[config.mk]
export PLATFORM = ihp-sg13g2
export DESIGN_NAME = psp_mem_arbiter
export DESIGN_NICKNAME = d
export VERILOG_FILES = /design/src/rtl/psp_mem_pkg.sv /design/src/rtl/psp_rr_arb2.sv /design/src/rtl/psp_mem_arbiter.sv
export SDC_FILE = /design/constraint.sdc
export NUM_CORES = 1
export LEC_CHECK = 0
export BUFFER_PORTS_ARGS = -buffer_cell sg13g2_buf_2
export CORE_MARGIN = 25
export CORE_UTILIZATION = 45
export CTS_BUF_LIST = sg13g2_buf_8
export CTS_CLUSTER_DIAMETER = 100
export CTS_CLUSTER_SIZE = 5
export DETAILED_ROUTE_END_ITERATION = 12
export MAX_ROUTING_LAYER = Metal4
export PLACE_DENSITY = 0.78
export SLEW_MARGIN = 10
export SYNTH_ARGS = -nofsm -noshare
export SYNTH_HDL_FRONTEND = slang
export SYNTH_SLANG_ARGS = --single-unit
[constraint.sdc]
create_clock -name clk -period 2.1 [get_ports clk]
set_input_delay 0.42 -clock clk [delete_from_list [all_inputs] [get_ports clk]]
set_output_delay 0.42 -clock clk [all_outputs]
set_load 0.02 [all_outputs]
[src/rtl/psp_mem_pkg.sv]
// Shared types for the PSP memory arbiter: FSM states, owner codes and the captured command.
package psp_mem_pkg;

  localparam int unsigned MEM_ADDR_W = 32;
  localparam int unsigned MEM_DATA_W = 32;
  localparam int unsigned MEM_MASK_W = MEM_DATA_W / 8;

  typedef enum logic [1:0] {
    IDLE  = 2'd0,
    GNT_I = 2'd1,
    GNT_D = 2'd2
  } arb_state_t;

  localparam logic [1:0] OWNER_IDLE = 2'b00;
  localparam logic [1:0] OWNER_I    = 2'b01;
  localparam logic [1:0] OWNER_D    = 2'b10;

  typedef struct packed {
    logic                  read;
    logic                  write;
    logic [MEM_ADDR_W-1:0] addr;
    logic [MEM_DATA_W-1:0] wdata;
    logic [MEM_MASK_W-1:0] wmask;
  } mem_req_t;

  function automatic logic [1:0] owner_of(input arb_state_t s);
    case (s)
      GNT_I:   return OWNER_I;
      GNT_D:   return OWNER_D;
      default: return OWNER_IDLE;
    endcase
  endfunction

endpackage

[src/rtl/psp_rr_arb2.sv]
// Two-way round-robin picker; requester A wins ties when B was granted last.
module psp_rr_arb2 (
  input  logic clk,
  input  logic rst_n,
  input  logic en_i,
  input  logic req_a_i,
  input  logic req_b_i,
  output logic gnt_a_c_o,
  output logic gnt_b_c_o
);

  logic last_b_q, last_b_d;

  always_comb begin
    gnt_a_c_o = req_a_i & (~req_b_i | last_b_q);
    gnt_b_c_o = req_b_i & ~gnt_a_c_o;
    last_b_d  = last_b_q;
    if (en_i && gnt_a_c_o) begin
      last_b_d = 1'b0;
    end else if (en_i && gnt_b_c_o) begin
      last_b_d = 1'b1;
    end
  end

  // Reset to "B granted last" so A wins the first tie.
  always_ff @(posedge clk or negedge rst_n) begin
    if (!rst_n) begin
      last_b_q <= 1'b1;
    end else begin
      last_b_q <= last_b_d;
    end
  end

endmodule

[src/rtl/psp_mem_arbiter.sv]
// Shares one downstream memory port between the PSP fetch (I) and load/store (D) requesters,
// one transaction at a time, with a sticky watchdog for a memory that never responds.
module psp_mem_arbiter
  import psp_mem_pkg::*;
#(
  parameter int unsigned ADDR_W  = 32,
  parameter int unsigned DATA_W  = 32,
  parameter int unsigned TIMEOUT = 1024
) (
  input  logic                clk,
  input  logic                reset,
  input  logic                i_read,
  input  logic [ADDR_W-1:0]   i_addr,
  output logic [DATA_W-1:0]   i_rdata,
  output logic                i_resp,
  input  logic                d_read,
  input  logic                d_write,
  input  logic [ADDR_W-1:0]   d_addr,
  input  logic [DATA_W-1:0]   d_wdata,
  input  logic [DATA_W/8-1:0] d_wmask,
  output logic [DATA_W-1:0]   d_rdata,
  output logic                d_resp,
  output logic                mem_read,
  output logic                mem_write,
  output logic [ADDR_W-1:0]   mem_addr,
  output logic [DATA_W-1:0]   mem_wdata,
  output logic [DATA_W/8-1:0] mem_wmask,
  input  logic [DATA_W-1:0]   mem_rdata,
  input  logic                mem_resp,
  output logic [1:0]          owner,
  output logic                err_timeout
);

  localparam int unsigned MASK_W = DATA_W / 8;
  localparam int unsigned CNT_W  = $clog2(TIMEOUT + 1);

  arb_state_t        state_q, state_d;
  mem_req_t          req_q, req_d;
  logic [DATA_W-1:0] i_rdata_q, i_rdata_d;
  logic [DATA_W-1:0] d_rdata_q, d_rdata_d;
  logic              i_resp_q, i_resp_d;
  logic              d_resp_q, d_resp_d;
  logic              err_q, err_d;
  logic [1:0]        owner_q, owner_d;
  logic [CNT_W-1:0]  wd_cnt_q, wd_cnt_d;

  logic arb_en_c, d_req_c, gnt_i_c, gnt_d_c;

  assign d_req_c  = d_read | d_write;
  assign arb_en_c = (state_q == IDLE);

  psp_rr_arb2 u_rr (
    .clk       (clk),
    .rst_n     (reset),
    .en_i      (arb_en_c),
    .req_a_i   (i_read),
    .req_b_i   (d_req_c),
    .gnt_a_c_o (gnt_i_c),
    .gnt_b_c_o (gnt_d_c)
  );

  // Next state: capture at grant, hold while granted, complete on mem_resp.
  always_comb begin
    state_d   = state_q;
    req_d     = req_q;
    i_rdata_d = i_rdata_q;
    d_rdata_d = d_rdata_q;
    i_resp_d  = 1'b0;
    d_resp_d  = 1'b0;
    err_d     = err_q;
    wd_cnt_d  = wd_cnt_q;

    unique case (state_q)
      IDLE: begin
        if (gnt_i_c) begin
          state_d     = GNT_I;
          req_d.read  = 1'b1;
          req_d.write = 1'b0;
          req_d.addr  = MEM_ADDR_W'(i_addr);
          req_d.wdata = '0;
          req_d.wmask = '0;
          wd_cnt_d    = '0;
        end else if (gnt_d_c) begin
          // A simultaneous read and write is illegal; the read wins.
          state_d     = GNT_D;
          req_d.read  = d_read;
          req_d.write = d_write & ~d_read;
          req_d.addr  = MEM_ADDR_W'(d_addr);
          req_d.wdata = MEM_DATA_W'(d_wdata);
          req_d.wmask = MEM_MASK_W'(d_wmask);
          wd_cnt_d    = '0;
        end
      end
      GNT_I, GNT_D: begin
        if (mem_resp) begin
          if (state_q == GNT_I) begin
            i_rdata_d = mem_rdata;
            i_resp_d  = 1'b1;
          end else begin
            if (req_q.read) begin
              d_rdata_d = mem_rdata;
            end
            d_resp_d = 1'b1;
          end
          req_d.read  = 1'b0;
          req_d.write = 1'b0;
          state_d     = IDLE;
        end else if (wd_cnt_q != CNT_W'(TIMEOUT)) begin
          wd_cnt_d = wd_cnt_q + CNT_W'(1);
          if (wd_cnt_d == CNT_W'(TIMEOUT)) begin
            err_d = 1'b1;
          end
        end
      end
      default: state_d = IDLE;
    endcase

    owner_d = owner_of(state_d);
  end

  always_ff @(posedge clk or negedge reset) begin
    if (!reset) begin
      state_q   <= IDLE;
      req_q     <= '0;
      i_rdata_q <= '0;
      d_rdata_q <= '0;
      i_resp_q  <= 1'b0;
      d_resp_q  <= 1'b0;
      err_q     <= 1'b0;
      owner_q   <= OWNER_IDLE;
      wd_cnt_q  <= '0;
    end else begin
      state_q   <= state_d;
      req_q     <= req_d;
      i_rdata_q <= i_rdata_d;
      d_rdata_q <= d_rdata_d;
      i_resp_q  <= i_resp_d;
      d_resp_q  <= d_resp_d;
      err_q     <= err_d;
      owner_q   <= owner_d;
      wd_cnt_q  <= wd_cnt_d;
    end
  end

  assign mem_read    = req_q.read;
  assign mem_write   = req_q.write;
  assign mem_addr    = ADDR_W'(req_q.addr);
  assign mem_wdata   = DATA_W'(req_q.wdata);
  assign mem_wmask   = MASK_W'(req_q.wmask);
  assign i_rdata     = i_rdata_q;
  assign d_rdata     = d_rdata_q;
  assign i_resp      = i_resp_q;
  assign d_resp      = d_resp_q;
  assign owner       = owner_q;
  assign err_timeout = err_q;

endmodule
# Yosys cells after proc, flatten, opt, wreduce, memory -nomap -nowiden
# Cells that the tools add are included.
# Widths: inputs -> output; s select.
# totals
wordCells,70
register_bits,153
inputBits,138
out_inout_bits,139
# op_classes
bitwise,10
n_eq_ne,10
reduce_logical,13
muxes,22
addsub,1
# ops
operator,n
$mux 70,2
$mux 11,4
$pmux 11 s2,1
$pmux 2 s2,3
$reduce_and 4->1,3
$add 11x1->11 const B,1
$eq 11x11->1 const B,1
$ne 11x11->1 const B,1
$mux 1,8
$mux 2,4
$ne 2x2->1 const B,3
$reduce_and 3->1,2
$reduce_bool 2->1,3
$not 1->1,5
$eq 2x1->1 const B,2
$eq 2x2->1 const B,2
$and 1x1->1,3
$ne 3x3->1 const B,1
$logic_and 1x1->1,2
$logic_not 2->1,1
$or 1x1->1,2
$reduce_and 2->1,1
$reduce_or 2->1,1

# Logic depth before layout (Yosys ltp)
# Gate-level depths: netlist of the first run.
# logic_depth
word_depth,11
ltp_mapped,8
depth_no_buf,5

# Modules after synthesis
# Synthesis of the first run repeated with hierarchy kept, for this count alone.
# unflattened
cells_unflattened,545
area_unflattened_um2,11561.8
# by_module_without_submodules
module,seq_area_each_um2,n_inst,area_per_inst_um2,cells_each
psp_mem_arbiter,7348.3,1,11452.9,537
psp_rr_arb2,49.0,1,108.9,8

# Least setup slack after synthesis of the first run
# OpenSTA, ideal clock, no wires.
# synth_path
path_type,input to register
from,input d_read
to,register wd_cnt_q[9]
setup_time_ps,117
arrival_ps,1113
path_buffers,2
t_required_ps,1983
slack_ps,871
path_stages,7
path_cell_list,nor3_1 > nand2b_1 > buf_2 > a22oi_1 > buf_8 > o21ai_1 > a21o_1
# synth_between
elab_chain_cells,8
word_cells_on_any_way,10
cone_classes,eq/ne: 1; mux: 2; bitwise: 6; reduce/logical: 1
# synth_lines
item,line_no,source
"start, declared",psp_mem_arbiter.sv:16,"input logic d_read,"
$or 1x1->1 *,psp_mem_arbiter.sv:49,assign d_req_c = d_read | d_write;
$not 1->1,psp_rr_arb2.sv:15,gnt_a_c_o = req_a_i & (~req_b_i | last_b_q);
$or 1x1->1,psp_rr_arb2.sv:15,
$and 1x1->1,psp_rr_arb2.sv:15,
$not 1->1,psp_rr_arb2.sv:16,gnt_b_c_o = req_b_i & ~gnt_a_c_o;
$and 1x1->1,psp_rr_arb2.sv:16,
$ne 3x3->1 (no source line),-,
$reduce_and 4->1 (no source line),-,
"end signal, assigned",psp_mem_arbiter.sv:141,wd_cnt_q <= wd_cnt_d;
"end, declared",psp_mem_arbiter.sv:45,"logic [CNT_W-1:0] wd_cnt_q, wd_cnt_d;"
# Mark *: on every way between the ends. The rest lies on a longest branch, timed or not.
# A chain may end at the register's enable or synchronous reset.

==> results by group, run 1 <==
Status
  – Status: complete, but fails checks
  – Failing checks: max-fanout violations

Timing
  – Worst Skew: approximately 0.0053 ns
  – Max-fanout violation count: 1
  – Worst-Margin Slew: between 0.2 and 0.3 ns
  – Hold WS: between 0.2 and 0.3 ns
  – Slew headroom: 0.888
  – Max Clk Rate: between 600 and 700 MHz
  – RSZ-0062 raised after global routing: false
  – Count of final hold-check violations: 0
  – Final setup vio count: 0
  – Setup TNS: 0 ns
  – Fin crit share: 0.703
  – Final min period: 1.48 ns
  – Slew Limit Fails: 0

Route
  – Final ANT Viol Nets: 0
  – Metal4 WL post-DR: 262 µm
  – DRT Metal2 WL: about 15 mm
  – Detailed Route WL: ~28 mm
  – Wire per inst: around 33 µm
  – DR vias: a little under 5000
  – Initial DRT Pass Iterations: 4
  – Residual DRC count: 0
  – Initial drt markers: 181
  – Routed vias/inst: just under 6
  – Wire length on Metal3: 13.1 mm

Setup path
  – Crit path cell chain: buf_1 > nor2b_1 > and2_1 > and2_1 > buf_1 > mux2_1
  – WP data required: 2.28 ns
  – CP delay by family, top: simple AND/OR/NAND/NOR gates
  – CP endpoint kind: flip-flop
  – Setup CP Type: flip-flop to flip-flop
  – Worst path bufs/invs: 2
  – Crit-path max cell delay: 0.28 ns
  – CP startpoint kind: flip-flop
  – Worst-path fanout max: 8
  – Critical path arrival: between 1.5 and 2 ns
  – Worst path slowest cell: buf_1

Die
  – # Taps: 0
  – Core Area: 25500 µm²
  – I/O Pins: approximately 280
  – Die H: roughly 210 µm
  – Die ar.: 44600 µm²
  – Row count: 42
  – Chip width: about 210 µm
  – Initial core utilization: 0.460

Clocking
  – CTS tree: done
  – Number of hold buffers added after CTS: 0
  – Clock transition at path regs: 0.03 ns
  – Clock Latency Late Sink: about 0.30 ns
  – PostCTS Resize Cnt: 0
  – Total clock sinks: between 150 and 200
  – TritonCTS Buffers: 49
  – Maximum clock insertion buffer count: 3
  – Post-CTS Setup Inserts: 0
  – CTS H-Tree Depth: 5
  – Root Driver: buf_8

Finish
  – Final #Nets: slightly below 1000
  – Register area: between 7000 and 8000 µm²
  – Multi-input gate area: around 3600 µm²
  – # diodes: 0
  – Non-Filler Instances: approximately 840
  – Syn-to-layout area delta: 31.6%
  – Fillcell total: 1249
  – Proportion of layout cells with a drive suffix above 1: 0.395

Synthesis
  – Area of the mapped netlist: 11700 µm²
  – Synth Register Bits: roughly 150
  – Share of the synthesized area in the top cell type: 0.633
  – Yosys top cell by area: dfrbpq_1
  – Mapped Nets: 617
  – Sequential cell area fraction in the yosys report: 0.633
  – Main synth FF type: dfrbpq_1
  – YS warnings: 1
  – Distinct cells, synth: 34
  – Post-Syn Area per Cell: approximately 24 µm²
  – Largest cells by area after synthesis: dfrbpq_1 (63%), mux2_1 (20%), a22oi_1 (3.7%)
  – Cells after Synth: around 480

Global routing
  – First-pass GRT wire length: 41.4 mm
  – Vias in the first global route: around 5400
  – Grt total ovfl: 0
  – Largest net degree at the start of global routing: 17
  – GR Util All Layers: 0.114
  – Initial antenna violation count: 0

Hold path
  – Worst Hold Class: flip-flop to flip-flop

Run
  – Total of max-cap violations: 0

Power and ir drop
  – Pwr/cell area: about 810 nW/µm²
  – Leakage Power: 753 nW
  – Peak VDD IR: 12.1 mV

Place
  – Gpl congestion: about 0.76
  – Post-DP HPWL: roughly 23 mm
  – IO buf count: approximately 280
  – Inst Count DP: 786
Yosys cell counts (2+ instances only):
cell / number
buf_8: 8
inv_1: 46
nand2_1: 6
and2_1: 3
nand4_1: 4
nor3_1: 4
mux2_1: 129
buf_4: 6
nand3_1: 6
nor2b_1: 3
a22oi_1: 40
xor2_1: 2
a21oi_1: 8
o21ai_1: 9
dfrbpq_1: 151
nor2_1: 9
a21o_1: 4
buf_1: 3
nor4_1: 2
nand2b_1: 8
or2_1: 2
buf_2: 14
where the power goes:
part	internal (mW)	total, mW	switching, mW
Sequential	5.69	6.15	0.465
Clock	1.72	2.60	0.878
Combinational	1.69	3.66	1.96
Total	9.10	12.4	3.31
placed cells by master, fill, tap and decap left out, types with 2 or more instances in the layout:
master	count
a21o_1	4
a21oi_1	8
a22oi_1	40
and2_1	3
buf_1	61
buf_2	278
buf_8	49
dfrbpq_1	151
inv_1	55
mux2_1	129
nand2_1	6
nand2b_1	8
nand3_1	6
nand4_1	4
nor2_1	9
nor2b_1	3
nor3_1	4
nor4_1	2
o21ai_1	9
or2_1	2
xor2_1	2
per-layer routing:
metal	share of wire	GRT usage	up-vias
Metal1	-	-	2519
Metal2	0.53	0.199	2330
Metal3	0.47	0.138	62
Metal4	0.0093	0	0
Metal5	0	-	-
flip-flops by register name, summed over array words and instances, names as in the netlist:
register / cells
d_rdata: 32
i_rdata: 32
mem_addr: 32
mem_wdata: 32
wd_cnt_q: 11
mem_wmask: 4
owner: 2
d_resp: 1
err_timeout: 1
i_resp: 1
mem_read: 1
mem_write: 1
u_rr.last_b_q: 1
logic make-up after synthesis:
| kind of cell | Yosys count | synth area share |
|---|---|---|
| DFF | 151 | 0.633 |
| AOI/OAI and AO/OA | 62 | 0.0559 |
| xor gates and xnor gates | 3 | 0.00372 |
| and+or+nand+nor | 55 | 0.0444 |
| buffers and inverters | 78 | 0.0616 |
| muxes | 130 | 0.202 |
through the flow:
step | area [µm²] | total power [mW] | utilization | setup slack, ns
final | 15400 | 12.4 | 0.605 | 0.624
after global routing | 15400 | 12.9 | 0.605 | 0.505
after CTS | 15400 | 12.5 | 0.605 | 0.599
after detailed placement | 14200 | 9.87 | 0.558 | 0.516
after global placement | 14200 | 9.74 | 0.558 | 0.599
after floorplan | 11700 | 8.42 | - | 0.871
final timing paths:
path | from | end | slack (ns) | cells past startpoint
setup / recovery | owner[1] | d_rdata[8] | 0.62 | 6
hold / removal | err_timeout | err_timeout | 0.29 | 1
setup reg to reg | owner[1] | d_rdata[8] | 0.62 | 6
hold reg to reg | err_timeout | err_timeout | 0.29 | 1
max in group asynchronous | reset | mem_wdata[19] | 1.17 | 3
min in group asynchronous | reset | i_rdata[2] | 0.54 | 2
cell type report:
cell class,count,area share
multi-input combinational,250,0.232
timing repair buffer,339,0.193
sequential,151,0.480
clock buffer,49,0.0751
inverter,46,0.0163
clock inverter,9,0.00318
No activity file was read; power rests on OpenSTA's default activity.
==> run 2: changes to the inputs <==
PLACE_DENSITY = 0.81   (was 0.78)
clock period = 1.3 ns   (was 2.1 ns; I/O delays follow)
==> run 2 against run 1 <==
  * The run still ends with max-fanout violations unresolved
  * Clock power is 62% higher
  * Fmax is 23% higher
  * Count of clock-buffer cells in the layout stayed put
  * Largest cell class unchanged
  * Largest power group unchanged
==> results by group, run 2 (synthesized netlist as in run 1, its figures left out) <==
Status
  – Status: complete, but fails checks
  – Failing checks: max-fanout violations

Power and ir drop
  – Sequential power share: 0.489
  – NetSw: 5.34 mW
  – Comb pwr share: 0.303
  – Leakage Power: around 750 nW
  – Total Power: 20.2 mW
  – Internal Power: roughly 15 mW
  – Clock power frac: 0.208
  – Peak VDD IR: slightly above 10 mV
  – Sw Share: 0.264
  – Pwr/cell area: between 1000 and 1500 nW/µm²

Clocking
  – Maximum clock insertion buffer count: 3
  – Root Driver: buf_8
  – CTS tree: done
  – CTS H-Tree Depth: 5
  – Clock transition at path regs: 0.03 ns
  – Clock Latency Late Sink: 0.30 ns
  – Total clock sinks: between 150 and 200
  – TritonCTS Buffers: a little under 50

Route
  – Detailed Route WL: between 20 and 30 mm
  – Final ANT Viol Nets: 0
  – Initial drt markers: between 150 and 200
  – Wire per inst: 32.2 µm
  – Residual DRC count: 0
  – Routed vias/inst: 5.59
  – DR vias: between 4000 and 5000
  – Initial DRT Pass Iterations: 4

Timing
  – Count of final hold-check violations: 0
  – Max-fanout violation count: 1
  – Fin crit share: 0.924
  – Slew Limit Fails: 0
  – Slew headroom: 0.906
  – Final min period: 1.20 ns
  – Final setup vio count: 0
  – Setup TNS: 0 ns
  – Max Clk Rate: 832 MHz
  – Worst-Margin Slew: about 0.24 ns
  – Worst Skew: around 0.0055 ns
  – RSZ-0062 raised after global routing: false

Place
  – IO buf count: 276
  – Post-DP HPWL: between 20 and 25 mm
  – Gpl congestion: around 0.76

Setup path
  – WP data required: roughly 1.5 ns
  – Crit. Startpoint: owner[1]
  – Worst-path fanout max: 7
  – Worst r2r src: owner[1]
  – Setup CP Type: flip-flop to flip-flop
  – CP endpoint kind: flip-flop
  – Reg-to-reg endpoint: d_rdata[0]
  – Cell depth of the worst flop-to-flop path: 7
  – Slack of the worst reg-to-reg path: 0.1 ns
  – End of the critical path: d_rdata[0]
  – CP startpoint kind: flip-flop
  – Critical path arrival: about 1.4 ns

Die
  – # Taps: 0
  – Die H: 211 µm
  – Row count: 42
  – Initial core utilization: 0.460
  – Chip width: between 200 and 250 µm
  – I/O Pins: between 200 and 300
  – Die ar.: between 40000 and 50000 µm²
  – Core Area: 25500 µm²

Global routing
  – First-pass GRT wire length: slightly above 40 mm
  – Initial antenna violation count: 0
  – GR Util All Layers: 0.112
  – Grt total ovfl: 0
  – Vias in the first global route: around 5300
  – Largest net degree at the start of global routing: 17

Finish
  – Fillcell total: approximately 1200
  – Syn-to-layout area delta: 34.2%
  – Core Util, Final: 0.617
  – Commonest non-fill, non-tap cell in the layout: buf_2
  – Proportion of layout cells with a drive suffix above 1: 0.424
  – Commonest cells after routing, fill and taps aside: buf_2 (294), dfrbpq_1 (151), mux2_1 (129), inv_1 (55), buf_8 (55)
  – # diodes: 0
  – Final #Nets: between 900 and 1000

Hold path
  – Worst Hold Class: primary input to flip-flop

Run
  – Total of max-cap violations: 0
[run 2: cell count changes in the layout (fill, tap and decap cells not counted), sizes merged]
cell  delta
buf     +15
[run 2: power groups by stage]
stage / sequential, mW / combinational [mW] / clock (mW)
2_1_floorplan: 10.9 / 2.68 / 0
4_1_cts: 9.93 / 6.17 / 4.28
6_report: 9.90 / 6.13 / 4.21
3_3_place_gp: 9.91 / 6.06 / 0
5_1_grt: 10.1 / 6.57 / 4.49
3_5_place_dp: 9.93 / 6.18 / 0
[run 2: layer usage]
| metal | track usage | routed length (µm) | up-vias |
|---|---|---|---|
| Metal1 | - | - | 2544 |
| Metal2 | 0.186 | 14000 | 2208 |
| Metal3 | 0.141 | 13400 | 46 |
| Metal4 | 0 | 179 | 0 |
| Metal5 | - | 0 | - |
[run 2: worst min-delay path by stage]
stage / start / to / slack [ns] / cells past startpoint
floorplan: u_rr.last_b_q / u_rr.last_b_q / 0.27 / 2
finish: d_wdata[14] / mem_wdata[14] / 0.15 / 3
global route: mem_rdata[25] / d_rdata[25] / 0.13 / 2
CTS: mem_rdata[25] / d_rdata[25] / 0.13 / 2
global placement: mem_write / mem_write / 0.27 / 2
detailed placement: mem_write / mem_write / 0.28 / 2
[run 2: area by class of cell]
cell class / instances / area (µm²) / share of cell area
multi-input cells: 250 / 3580 / 0.228
clock inverters: 9 / 49.0 / 0.00312
clock buffers: 49 / 1160 / 0.0737
repair buffers: 354 / 3260 / 0.208
flip-flops and latches: 151 / 7400 / 0.471
inverters: 46 / 250 / 0.0160
[run 2: what timing repair did]
action,in CTS,in global routing
setup buffers,0,0
hold buffers,0,0
setup endpoints to repair,0,15
resized for setup,0,2
[run 2: worst max-delay path: stages (launching register included)]
cell and delay, ns:
dfrbpq_1 0.19, buf_1 0.09, nor2b_1 0.12, and2_1 0.11
and2_1 0.14, buf_8 0.11, buf_2 0.14, mux2_1 0.18
[run 2: per-stage QoR]
step           instance area, µm²  setup slack (ns)  cells  hold WS, ns
3_3_place_gp                14500           0.00233    801        0.271
6_report                    15700            0.0982    859        0.153
3_5_place_dp                14500           0.00647    801        0.278
5_1_grt                     15700           0.00357    859        0.126
4_1_cts                     15700            0.0536    859        0.130
2_1_floorplan               11700             0.132    479        0.268
==> run 3: changes to the inputs <==
BUFFER_PORTS_ARGS = -buffer_cell sg13g2_buf_4   (was -buffer_cell sg13g2_buf_2)
PLACE_DENSITY = 0.78   (was 0.81)
SLEW_MARGIN = default   (was 10)
clock period = 1.45 ns   (was 1.3 ns; I/O delays follow)
==> run 3 against run 2 <==
  * The run still ends with max-fanout violations unresolved
  * Critical path depth is 1 lower
  * Utilization rose by 5.4 points
  * Flip-flop and latch count unchanged
  * Wire length is 5.1% higher
  * Critical path type unchanged
  * Critical endpoint is now wd_cnt_q[2]
  * Largest cell class unchanged
  * Largest power group unchanged
  * Highest routed layer unchanged
==> results by group, run 3 (synthesized netlist as in run 1, its figures left out) <==
Timing
  – Worst Skew: around 0.0076 ns
  – PnR worst setup slack: about 0.11 ns
  – RSZ-0062 raised after global routing: false
  – Fin crit share: 0.921
  – Slew Limit Fails: 0
  – Max-fanout violation count: 1
  – Final setup vio count: 0
  – Hold WS: 0.173 ns
  – Slew headroom: 0.832
  – Count of final hold-check violations: 0
  – Final min period: roughly 1.3 ns
  – Worst-Margin Slew: approximately 0.42 ns
  – Max Clk Rate: roughly 750 MHz
  – Setup TNS: 0 ns

Finish
  – Fillcell total: 1114
  – Syn-to-layout area delta: 45.9%
  – Proportion of layout cells with a drive suffix above 1: 0.417
  – Commonest non-fill, non-tap cell in the layout: buf_4
  – Commonest cells after routing, fill and taps aside: buf_4 (280), dfrbpq_1 (151), mux2_1 (129), inv_1 (55), buf_8 (54)
  – Register area: approximately 7400 µm²
  – Post-route cell area: around 17000 µm²
  – # diodes: 0
  – Final #Nets: 980
  – Multi-input gate area: around 3600 µm²

Clocking
  – Clock transition at path regs: about 0.030 ns
  – Maximum clock insertion buffer count: 3
  – TritonCTS Buffers: a little under 50
  – CTS H-Tree Depth: 5
  – Total clock sinks: between 150 and 200
  – CTS tree: done
  – PostCTS Resize Cnt: 0
  – Clock Latency Late Sink: between 0.3 and 0.4 ns
  – Post-CTS Setup Inserts: 0
  – Number of hold buffers added after CTS: 0
  – Root Driver: buf_8

Die
  – Core Area: about 25000 µm²
  – Chip width: 211 µm
  – Initial core utilization: 0.460
  – Die ar.: approximately 45000 µm²
  – I/O Pins: roughly 280
  – Row count: 42
  – Die H: roughly 210 µm
  – # Taps: 0

Global routing
  – GR Util All Layers: 0.119
  – Grt total ovfl: 0
  – First-pass GRT wire length: roughly 43 mm
  – Vias in the first global route: approximately 5400
  – Largest net degree at the start of global routing: 17
  – Initial antenna violation count: 0

Setup path
  – Worst-path fanout max: 8
  – Setup CP Type: flip-flop to flip-flop
  – CP endpoint kind: flip-flop
  – CP startpoint kind: flip-flop
  – WP data required: 1.63 ns
  – Critical path arrival: about 1.5 ns

Run
  – Total of max-cap violations: 0

Route
  – Initial drt markers: 190
  – Initial DRT Pass Iterations: 4
  – DR vias: 4882
  – Wire per inst: 34.2 µm
  – Final ANT Viol Nets: 0
  – Detailed Route WL: about 29 mm
  – Routed vias/inst: roughly 5.8
  – Residual DRC count: 0

Place
  – IO buf count: 276
  – Post-DP HPWL: about 24 mm
  – Gpl congestion: about 0.75
  – Cell Area, Placed: approximately 16000 µm²
  – Worst slack at placement: roughly 0.076 ns

Power and ir drop
  – Comb pwr share: 0.329
  – Total Power: about 19 mW
  – Pwr/cell area: around 1100 nW/µm²
  – Clock power frac: 0.198
  – Leakage Power: 697 nW
  – Sequential power share: 0.473
  – Internal Power: between 10 and 15 mW
  – Peak VDD IR: around 12 mV
  – NetSw: slightly below 5 mW
  – Sw Share: 0.259

Hold path
  – Worst Hold Class: primary input to flip-flop

Status
  – Status: complete, but fails checks
  – Failing checks: max-fanout violations
run 3: cell types whose count changed in the layout (fill, tap and decap cells not counted):
cell    delta
buf_2    -280
buf_4    +272
nor2_2     -1
nor2_1     +1
buf_1      -1
buf_8      -1
run 3: worst paths after layout:
check	endpoint	cells past startpoint	from	slack, ns
worst min-delay path	mem_wdata[14]	3	d_wdata[14]	0.17
min in group asynchronous	wd_cnt_q[4]	2	reset	0.28
max in group asynchronous	mem_addr[2]	4	reset	0.68
worst min register to register	err_timeout	1	err_timeout	0.29
worst max-delay path	wd_cnt_q[2]	6	owner[0]	0.11
worst max register to register	wd_cnt_q[2]	6	owner[0]	0.11
run 3: critical path, cell delays in order (launching register included):
cell	delay, ns
dfrbpq_1	0.17
buf_1	0.18
xor2_1	0.20
nand2b_2	0.09
a22oi_1	0.29
a21oi_1	0.15
or2_1	0.13
run 3: stage by stage:
step           cells   util
2_1_floorplan    479      -
3_3_place_gp     789  0.623
3_5_place_dp     791  0.623
4_1_cts          849  0.671
5_1_grt          849  0.671
6_report         849  0.671
run 3: power by group through the flow:
stage,Combinational [mW],Sequential [mW],Clock (mW)
detailed placement,6.31,9.03,0
floorplan,2.40,9.79,0
CTS,6.33,9.02,3.81
global placement,6.20,8.97,0
global route,6.66,9.15,4.00
finish,6.26,9.00,3.78
run 3: area by class of cell:
| type | count | area share |
|---|---|---|
| Timing Repair Buffer | 344 | 0.272 |
| Multi-Input combinational cell | 250 | 0.210 |
| Clock inverter | 9 | 0.00287 |
| Inverter | 46 | 0.0147 |
| Sequential cell | 151 | 0.433 |
| Clock buffer | 49 | 0.0677 |
run 3: per-layer routing:
metal,up-vias,global-route usage,wire (µm)
Metal4,0,0,81
Metal5,-,-,0
Metal3,22,0.140,13400
Metal1,2531,-,-
Metal2,2329,0.211,15600
